[src/rtl/mips_pkg.sv]
// Shared MIPS EX-stage definitions: ALU/muldiv control codes and the
// muldiv sequencer states.
package mips_pkg;

   typedef enum logic [3:0] {
      CTRL_MULU = 4'b1100,
      CTRL_DIVU = 4'b1101,
      CTRL_MUL  = 4'b1110,
      CTRL_DIV  = 4'b1111
   } ctrl_t;

   typedef enum logic [1:0] {
      IDLE,
      CALC,
      FIX,
      DONE
   } md_state_t;

   localparam int MD_ITERS = 32;

endpackage

[src/rtl/muldiv_unit.sv]
// Iterative multiply/divide beside the ALU: radix-2 shift-add multiply and
// restoring divide, one bit per clock, results presented on HI/LO after done.
module muldiv_unit
   import mips_pkg::*;
#(
   parameter int WIDTH = 32
) (
   input  logic             clk,
   input  logic             rst_n,
   input  logic             start,
   input  logic [3:0]       control,
   input  logic [WIDTH-1:0] in1,
   input  logic [WIDTH-1:0] in2,
   output logic             busy,
   output logic             done,
   output logic [WIDTH-1:0] hi,
   output logic [WIDTH-1:0] lo,
   output logic             div_by_zero
);

   localparam int W2 = 2 * WIDTH;

   md_state_t        state;
   ctrl_t            ctrl_q;
   logic [5:0]       cnt;
   logic [W2-1:0]    acc;
   logic [WIDTH-1:0] dsor;
   logic             sign_a;
   logic             sign_b;

   logic             accept;
   logic             div_zero;
   logic             is_div;
   logic [WIDTH-1:0] in1_mag;
   logic [WIDTH-1:0] in2_mag;
   logic [WIDTH:0]   add_a;
   logic [WIDTH:0]   add_r;
   logic [W2-1:0]    acc_step;

   function automatic logic [WIDTH-1:0] mag(input logic signed [WIDTH-1:0] v,
                                            input logic en);
      return (en && (v < 0)) ? -v : v;
   endfunction

   function automatic logic [WIDTH-1:0] cond_neg(input logic [WIDTH-1:0] v,
                                                 input logic en);
      return en ? ((~v) + WIDTH'(1)) : v;
   endfunction

   // acc holds {remainder, quotient} for divide and {product_hi, multiplier} for
   // multiply; dsor holds the divisor or multiplicand magnitude.
   always_comb begin
      in1_mag  = mag(in1, control[1]);
      in2_mag  = mag(in2, control[1]);
      accept   = start && (control[3:2] == 2'b11) && ((state == IDLE) || (state == DONE));
      div_zero = control[0] && (in2 == '0);
      is_div   = (ctrl_q == CTRL_DIVU) || (ctrl_q == CTRL_DIV);
      add_a    = is_div ? {acc[W2-1:WIDTH], acc[WIDTH-1]} : {1'b0, acc[W2-1:WIDTH]};
      add_r    = is_div ? (add_a - {1'b0, dsor}) : (add_a + {1'b0, dsor});
      acc_step = acc;
      if (is_div) begin
         acc_step = add_r[WIDTH] ? {add_a[WIDTH-1:0], acc[WIDTH-2:0], 1'b0}
                                 : {add_r[WIDTH-1:0], acc[WIDTH-2:0], 1'b1};
      end else begin
         acc_step = acc[0] ? {add_r, acc[WIDTH-1:1]}
                           : {1'b0, acc[W2-1:WIDTH], acc[WIDTH-1:1]};
      end
   end

   // Sequencer and registered outputs
   always_ff @(posedge clk or negedge rst_n) begin
      if (!rst_n) begin
         state       <= IDLE;
         cnt         <= '0;
         busy        <= 1'b0;
         done        <= 1'b0;
         hi          <= '0;
         lo          <= '0;
         div_by_zero <= 1'b0;
      end else begin
         done <= 1'b0;
         if (state == DONE) begin
            done <= 1'b1;
            hi   <= acc[W2-1:WIDTH];
            lo   <= acc[WIDTH-1:0];
         end
         if (accept) begin
            cnt         <= '0;
            div_by_zero <= div_zero;
            busy        <= !div_zero;
            state       <= div_zero ? DONE : CALC;
         end else begin
            case (state)
               CALC: begin
                  cnt <= cnt + 6'd1;
                  if (cnt == 6'(MD_ITERS - 1))
                     state <= FIX;
               end
               FIX: begin
                  busy  <= 1'b0;
                  state <= DONE;
               end
               DONE:    state <= IDLE;
               default: ;
            endcase
         end
      end
   end

   // Datapath: operand capture, one iteration per CALC cycle, sign fix-up
   always_ff @(posedge clk) begin
      if (accept) begin
         ctrl_q <= ctrl_t'(control);
         sign_a <= control[1] & in1[WIDTH-1];
         sign_b <= control[1] & in2[WIDTH-1];
         dsor   <= control[0] ? in2_mag : in1_mag;
         if (div_zero)
            acc <= {in1, {WIDTH{1'b1}}};
         else if (control[0])
            acc <= {{WIDTH{1'b0}}, in1_mag};
         else
            acc <= {{WIDTH{1'b0}}, in2_mag};
      end else if (state == CALC) begin
         acc <= acc_step;
      end else if (state == FIX) begin
         if (is_div)
            acc <= {cond_neg(acc[W2-1:WIDTH], sign_a),
                    cond_neg(acc[WIDTH-1:0], sign_a ^ sign_b)};
         else if (sign_a ^ sign_b)
            acc <= -acc;
      end
   end

endmodule

[config.mk]
export PLATFORM = ihp-sg13g2
export DESIGN_NAME = muldiv_unit
export DESIGN_NICKNAME = d
export VERILOG_FILES = /design/src/rtl/mips_pkg.sv /design/src/rtl/muldiv_unit.sv
export SDC_FILE = /design/constraint.sdc
export NUM_CORES = 1
export LEC_CHECK = 0
export ABC_AREA = 1
export ABC_CLOCK_PERIOD_IN_PS = 5100
export BUFFER_PORTS_ARGS = -buffer_cell sg13g2_buf_2
export CAP_MARGIN = 10
export CORE_UTILIZATION = 50
export DETAILED_ROUTE_END_ITERATION = 8
export PLACE_DENSITY = 0.76
export SLEW_MARGIN = 15
export SYNTH_ARGS = -nofsm -noshare
export SYNTH_HDL_FRONTEND = slang
export SYNTH_SLANG_ARGS = --single-unit
export TNS_END_PERCENT = 5
[constraint.sdc]
create_clock -name clk -period 5.1 [get_ports clk]
set_clock_uncertainty 0.15 [all_clocks]
set_input_delay 0.51 -clock clk [delete_from_list [all_inputs] [get_ports clk]]
set_output_delay 0.51 -clock clk [all_outputs]
set_load 0.05 [all_outputs]
* After elaboration in Yosys (flattened, before gate mapping)
Index checks and enable logic that the tools add are counted. W data, S select, Z words.
Storage, ports and cells: word-level logic and storage cells 82, output and inout bits 67, input port bits 71, register bits 177
Cells by class: add/sub/neg operators 8, mux-type cells 26, $lt $le $gt $ge 2, equality and inequality tests 9, bitwise operators 5, reduce and logical (&&, ||, !) cells 19
Operators by type and width (number):
- $mux W64 | 9
- $mux W32 | 6
- $mux W33 | 2
- $add A32 B1 Y32 const B | 2
- $lt A32 B1 Y1 const B | 2
- $neg A32 Y32 | 2
- $neg A64 Y64 | 1
- $not A32 Y32 | 2
- $add A33 B32 Y33 | 1
- $sub A33 B32 Y33 | 1
- $logic_not A32 Y1 | 1
- $mux W6 | 2
- $eq A4 B4 Y1 const B | 2
- $reduce_bool A4 Y1 | 2
- $add A6 B1 Y6 const B | 1
- $eq A2 B2 Y1 const B | 3
- $eq A6 B5 Y1 const B | 1
- $mux W2 | 3
- $pmux W2 S3 | 1
- $reduce_bool A3 Y1 | 2
- $logic_and A1 B1 Y1 | 5
- $ne A4 B3 Y1 const B | 1
- $reduce_and A2 Y1 | 2
- $reduce_bool A2 Y1 | 2
- other kinds (9) | 13

* Depth between registers and ports, before layout
Gate-level depths: netlist of the first run.
word-level depth 9, depth in mapped cells 49, mapped depth without buffers 46

* Least setup slack after synthesis of the first run
No wires, ideal clock.
path kind reg2reg, from register acc[0], to register acc[58], arrival time 3752 ps, data required time 4829 ps, setup time 121 ps, clock period less this slack 4023 ps, slack 1077 ps, buffers on the path 3, stages on the path, launching flop included 50, path through dfrbpq_1 -> buf_16 -> nor3_2 -> nand2_2 -> nor2_2 -> nand2_2 -> nor2_2 -> nand2_2 -> nor2_2 -> nand2_2 -> nor2_2 -> nand2_2 -> nor2_2 -> nand2_2 -> nor2_2 -> nand2_2 -> nor2_2 -> nand2_2 -> [14 not listed] -> nand2_2 -> nand4_1 -> nor2_2 -> nand2_2 -> nor2_2 -> nand2_2 -> nor3_2 -> nand3_1 -> buf_4 -> nor2b_2 -> buf_8 -> nand2b_2 -> nor2_2 -> xnor2_1 -> nand2_2 -> nand2_2 -> nand2_2 -> a21oi_2
On the way: word-level cells in the longest chain between the ends 6, elaborated cells on any way between the ends 8, classes of those cells 1 x add/sub; 7 x mux
Ends and longest elaborated chain:
- from (decl) | line muldiv_unit.sv:26 | logic [W2-1:0] acc;
- from (signal assigned) | line muldiv_unit.sv:118 | acc <= {in1, {WIDTH{1'b1}}};
- from (signal assigned) | line muldiv_unit.sv:120 | acc <= {{WIDTH{1'b0}}, in1_mag};
- from (signal assigned) | line muldiv_unit.sv:122 | acc <= {{WIDTH{1'b0}}, in2_mag};
- $neg A64 Y64 | line muldiv_unit.sv:130 | acc <= -acc;
- $mux W64 | line muldiv_unit.sv:129 | else if (sign_a ^ sign_b)
- $mux W64 | line muldiv_unit.sv:126 | if (is_div)
- $mux W64 | line muldiv_unit.sv:125 | end else if (state == FIX) begin
- $mux W64 * | line muldiv_unit.sv:123 | end else if (state == CALC) begin
- $mux W64 * | line muldiv_unit.sv:112 | if (accept) begin
Every way passes the cells marked *; elsewhere a longest branch is shown, timed or not. The select of a mux whose other input is x is not followed. A chain may end at the register's enable or synchronous reset.

* Final worst setup path of the first run
from register acc[3], to register acc[60]
On the way: word-level cells in the longest chain between the ends 6
Ends and longest elaborated chain (line):
- $neg A64 Y64 | muldiv_unit.sv:130
- $mux W64 | muldiv_unit.sv:129
- $mux W64 | muldiv_unit.sv:126
- $mux W64 | muldiv_unit.sv:125
- $mux W64 | muldiv_unit.sv:123
- $mux W64 | muldiv_unit.sv:112
No other way between the ends. The select of a mux whose other input is x is not followed.

==> qor.yml, run 1 <==
run_status:
  status: "complete, but fails checks"
  violations: "max-fanout violations"
clock_network:
  cts-htree-levels: 5
  clk_pin_slew_ns: 0.03
  hold_buffers: 0
  cts_buffers: 49
  tritoncts: "done"
  clockRootBuffer: "buf_8"
  clock_latency_ns: 0.39
  cts_buffer_depth: 3
  cts.sinks: 176
sta:
  drv_fanout: 1
  relSlewSlack_pct: 80.9
  maxSlewViolCount: 0
  hold_viol_final: 0
  finalSetupViolCount: 0
  tns_ns: 0
  worstMarginPinSlew_ns: 0.478
  max_freq_mhz: 215
  grt_setup_unrepaired: "no"
  fin_crit_sh_pct: 91.3
  min_period_ns: 4.66
global_route:
  grt_pass1_wl_mm: 99.5
  grt_util_all_layers_pct: 12.4
  grt_use_metal2_pct: 31.6
  grt_max_degree: 17
  busiest_layer: "Metal2"
  gr-usage-metal4_pct: 0.544
  grt_pass1_vias: 14500
  overflow: 0
  metal3_usage_pct: 18.7
  antenna_found_initial: 0
floorplanning:
  io_pins: 138
  die_h_um: 261
  fp.dieArea_um2: 68100
  rows: 59
  start_util_pct: 50.8
  tapCellCount: 0
  die_w_um: 261
  core_um2: 50300
cells_and_area:
  seq_area_um2: 8620
  fin_util_pct: 57.4
  final_area_um2: 28900
  diodes: 0
  fin_cells: 2411
  multiInputGateArea_um2: 14200
  layout-drive-gt1-share_pct: 11.8
  num-fill-cells: 2906
  nets: 2468
  area_delta_synth_final_pct: 13.1
setup_path:
  path_max_fanout: 5
  cp_common_cell: "nand2_2"
  crit_path_top_delay_cell: "dfrbpq_1"
  critical_path_class: "reg2reg"
  crit_arrival_ns: 4.76
  crit_required_ns: 5.21
  start_kind: "register"
  cp-end-kind: "register"
  slowest_delay_ns: 0.18
yosys:
  synth_top_flop_cell: "dfrbpq_1"
  yosysWarnings: 1
  synth_top_cell_area_share_pct: 33.8
  synth.largest_area_cell: "dfrbpq_1"
  synth_area_per_cell_um2: 12.2
  ys_seq_area_share_pct: 33.8
  synth_seq_cells: 176
  syn_inst: 2093
  synthDistinctLibCells: 35
  synth_area_um2: 25500
  synth_area_leaders: "dfrbpq_1, nand2_1, o21ai_1, a21oi_1, xnor2_1"
  ys_top_cells_by_count: "nand2_1, o21ai_1, inv_1, nor2_1, a21oi_1"
  synth.most_common_cell: "nand2_1"
route:
  vias_per_cell: 6.25
  first_iter_violations: 1272
  drc: 0
  wl_per_cell_um: 27.0
  ant_nets: 0
  drtPass1Iterations: 5
  wl_mm: 65.0
  vias: 15100
place:
  routabilityCongestion: 0.539
  placed_area_um2: 27200
  placed_cells: 2337
  io_buffers: 137
  dp_hpwl_mm: 52.8
worst_hold_path:
  hp-class: "reg2reg"
job:
  drv_cap: 0
metrics by stage:
stage	worst slack (ns)	hold WS [ns]
finish	0.442	0.135
global route	0.00227	0.136
CTS	0.203	0.139
detailed placement	0.137	0.130
global placement	0.370	0.125
floorplan	1.08	0.113
critical path: cells and delay by family (launching register included):
family	cells	cell delay, ns
buffers and inverters	2	0.25
and+or+nand+nor	43	3.76
DFF	1	0.18
AOI/OAI and AO/OA	1	0.07
xor gates and xnor gates	1	0.12
layout by cell type (no fill, tap or decap), types with 101 or more instances in the layout:
cell	synthesis	final
dfrbpq_1	176	176
tiehi	1	101
buf_1	117	165
o21ai_1	248	248
nor2_1	191	188
nand3_1	118	118
inv_1	196	211
nand2_1	390	386
buf_2	11	142
a21oi_1	186	186
metal layers:
| metal | wire length [um] | vias to the layer above |
|---|---|---|
| Metal4 | 5000 | 10 |
| Metal5 | 31 | - |
| Metal3 | 27700 | 726 |
| Metal1 | - | 7484 |
| Metal2 | 32300 | 6839 |
layout make-up:
cell class / instances / share of cell area, %
multi-input combinational: 1547 / 49.2
sequential: 176 / 29.8
tie: 101 / 2.54
clock buffer: 49 / 5.21
clock inverter: 16 / 0.301
inverter: 213 / 4.13
timing repair buffer: 309 / 8.77
worst paths after layout:
path	start	end	slack (ns)	depth (start not counted)
max in group asynchronous	rst_n	hi[6]	3.87	3
min	hi[21]	hi[21]	0.13	2
min in group asynchronous	rst_n	cnt[3]	0.31	1
max reg2reg	acc[3]	acc[60]	0.44	47
min reg2reg	hi[21]	hi[21]	0.13	2
max	acc[3]	acc[60]	0.44	47
repair_timing:
| action | in CTS | in global routing |
|---|---|---|
| endpoints found under the setup margin | 0 | 33 |
| setup buffers | 0 | 9 |
| resized for setup | 0 | 11 |
logic make-up (layout without fill, tap and decap cells):
family                    count (synthesis)  count (layout)  share of synthesized area, %
buffers and inverters                   369             587                          10.7
xor gates and xnor gates                138             138                          7.84
and+or+nand+nor                         872             872                          27.6
AOI/OAI and AO/OA                       537             537                          20.1
DFF                                     176             176                          33.8
other                                     1             101                        0.0284
registers in the layout, summed over array words and instances (netlist names):
name	count
done	1
dsor	32
ctrl_q	3
sign_a	1
div_by_zero	1
acc	64
hi	32
state	2
lo	32
sign_b	1
busy	1
cnt	6
Power of run 1 is left out: the tool's default activity adds up to more than one toggle a clock period on the data nets, which glitch-free logic cannot reach.
==> inputs of run 2 (changes only) <==
Settings changed: CTS_BUF_LIST from default to sg13g2_buf_2, CTS_CLUSTER_SIZE from default to 6.
==> run 2 against run 1 <==
The run still ends with max-fanout violations unresolved. Final area down 3.7%. Routed wire length down 0.59%. Clock-buffer cell count unchanged. Flip-flop and latch count unchanged. Hold slack worse by 0.021 ns. Worst setup slack worse by 0.082 ns. Maximum frequency down 1.7%. Critical path depth unchanged. Die area unchanged. Non-clock buffer count down 2. Global-route usage down 0.085 points. Core utilization down 2.1 points. Critical endpoint is now acc[58]. Largest cell class unchanged.
==> qor.yml, run 2 (same netlist as run 1, synthesis figures left out) <==
route:
  wl_mm: 64.7
  wl_per_cell_um: 26.8
  wl_metal4_mm: 5.04
  wl_metal3_mm: 27.7
  ant_nets: 0
  vias_per_cell: 6.24
  drtPass1Iterations: 5
  vias: 15000
  first_iter_violations: 1338
  wl_metal2_mm: 31.9
  drc: 0
floorplanning:
  die_h_um: 261
  fp.dieArea_um2: 68100
  rows: 59
  tapCellCount: 0
  core_um2: 50300
  start_util_pct: 50.8
  die_w_um: 261
  io_pins: 138
sta:
  finalSetupViolCount: 0
  tns_ns: 0
  hold_viol_final: 0
  min_period_ns: 4.74
  max_freq_mhz: 211
  grt_setup_unrepaired: "yes"
  relSlewSlack_pct: 79.6
  drv_fanout: 1
  maxSlewViolCount: 0
  fin_crit_sh_pct: 92.9
  worstMarginPinSlew_ns: 0.513
  fin_ws_ns: 0.360
clock_network:
  clockRootBuffer: "buf_2"
  clk_pin_slew_ns: 0.08
  hold_buffers: 0
  tritoncts: "done"
  cts_buffers: 49
  cts_buffer_depth: 3
  cts.sinks: 176
  clock_latency_ns: 0.47
  cts-htree-levels: 5
setup_path:
  path_max_fanout: 5
  cp-end-kind: "register"
  cp_common_cell: "nand2_2"
  crit_required_ns: 5.28
  crit_arrival_ns: 4.92
  crit_path_top_delay_cell: "dfrbpq_1"
  crit_family: "simple AND/OR/NAND/NOR gates"
  crit_buf_inv: 1
  slowest_delay_ns: 0.23
  critical_path_class: "reg2reg"
  start_kind: "register"
global_route:
  overflow: 0
  antenna_found_initial: 1
  grt_max_degree: 17
  grt_util_all_layers_pct: 12.3
  grt_pass1_wl_mm: 99.1
  grt_pass1_vias: 14400
cells_and_area:
  nets: 2466
  fin_cells: 2409
  multiInputGateArea_um2: 14200
  layout-drive-gt1-share_pct: 11.7
  final_cell_mix: "nand2_1, o21ai_1, inv_1"
  final_area_um2: 27800
  final_common_cell: "nand2_1"
  diodes: 0
  num-fill-cells: 3010
  top_register: "acc"
  seq_area_um2: 8620
  largest_reg_flops: 64
  area_delta_synth_final_pct: 8.86
place:
  dp_slack_ns: 0.137
  io_buffers: 137
  placed_cells: 2337
  placed_area_um2: 27200
  routabilityCongestion: 0.539
  dp_hpwl_mm: 52.8
run_status:
  status: "complete, but fails checks"
  violations: "max-fanout violations"
worst_hold_path:
  hp-class: "in2reg"
job:
  drv_cap: 0
[run 2: cell count changes in the layout (fill, tap and decap cells not counted)]
cell	delta
nor2_1	+1
nand2_2	-2
buf_8	-33
buf_4	+1
dfrbpq_2	+1
nor2_2	-1
buf_16	-16
nand2_1	+2
buf_2	+49
dfrbpq_1	-1
buf_1	-3
[run 2: timing repair]
action,4_1_cts,5_1_grt
setup buffers,0,7
gates resized for setup,0,9
setup endpoints to repair,0,33
[run 2: worst paths after layout]
| kind | startpoint | to | slack (ns) | cells past startpoint |
|---|---|---|---|---|
| worst max register to register | acc[1] | acc[58] | 0.36 | 47 |
| min in group asynchronous | rst_n | cnt[4] | 0.22 | 1 |
| worst max-delay path | acc[1] | acc[58] | 0.36 | 47 |
| worst min-delay path | in2[0] | dsor[0] | 0.11 | 3 |
| worst min register to register | lo[12] | lo[12] | 0.15 | 2 |
| max in group asynchronous | rst_n | hi[6] | 3.96 | 3 |
[run 2: area by class of cell]
class | count | share of cell area (%)
inverters | 213 | 4.29
multi-input cells | 1547 | 51.1
tie cells | 101 | 2.64
clock buffers | 49 | 1.60
clock inverters | 16 | 0.313
flip-flops and latches | 176 | 31.0
repair buffers | 307 | 9.08
[run 2: worst reg2reg max path, delay by kind of cell, from the launching register on]
family / cells / stage delay [ns]
flops: 1 / 0.23
compound gates: 1 / 0.06
xor+xnor: 1 / 0.10
simple gates: 44 / 3.99
buf+inv: 1 / 0.11
[run 2: per-layer routing]
| layer | share of wire, % | up-vias | GRT usage (%) |
|---|---|---|---|
| Metal1 | - | 7464 | - |
| Metal2 | 49 | 6816 | 31.3 |
| Metal3 | 43 | 730 | 18.7 |
| Metal4 | 7.8 | 13 | 0.525 |
| Metal5 | 0.16 | - | 0 |
[run 2: metrics by stage]
stage | hold WS, ns | utilization (%)
2_1_floorplan | 0.113 | -
3_3_place_gp | 0.125 | 54.0
3_5_place_dp | 0.130 | 54.0
4_1_cts | 0.0865 | 55.1
5_1_grt | 0.0400 | 55.3
6_report | 0.114 | 55.3
Power of run 2 is left out for the same reason.
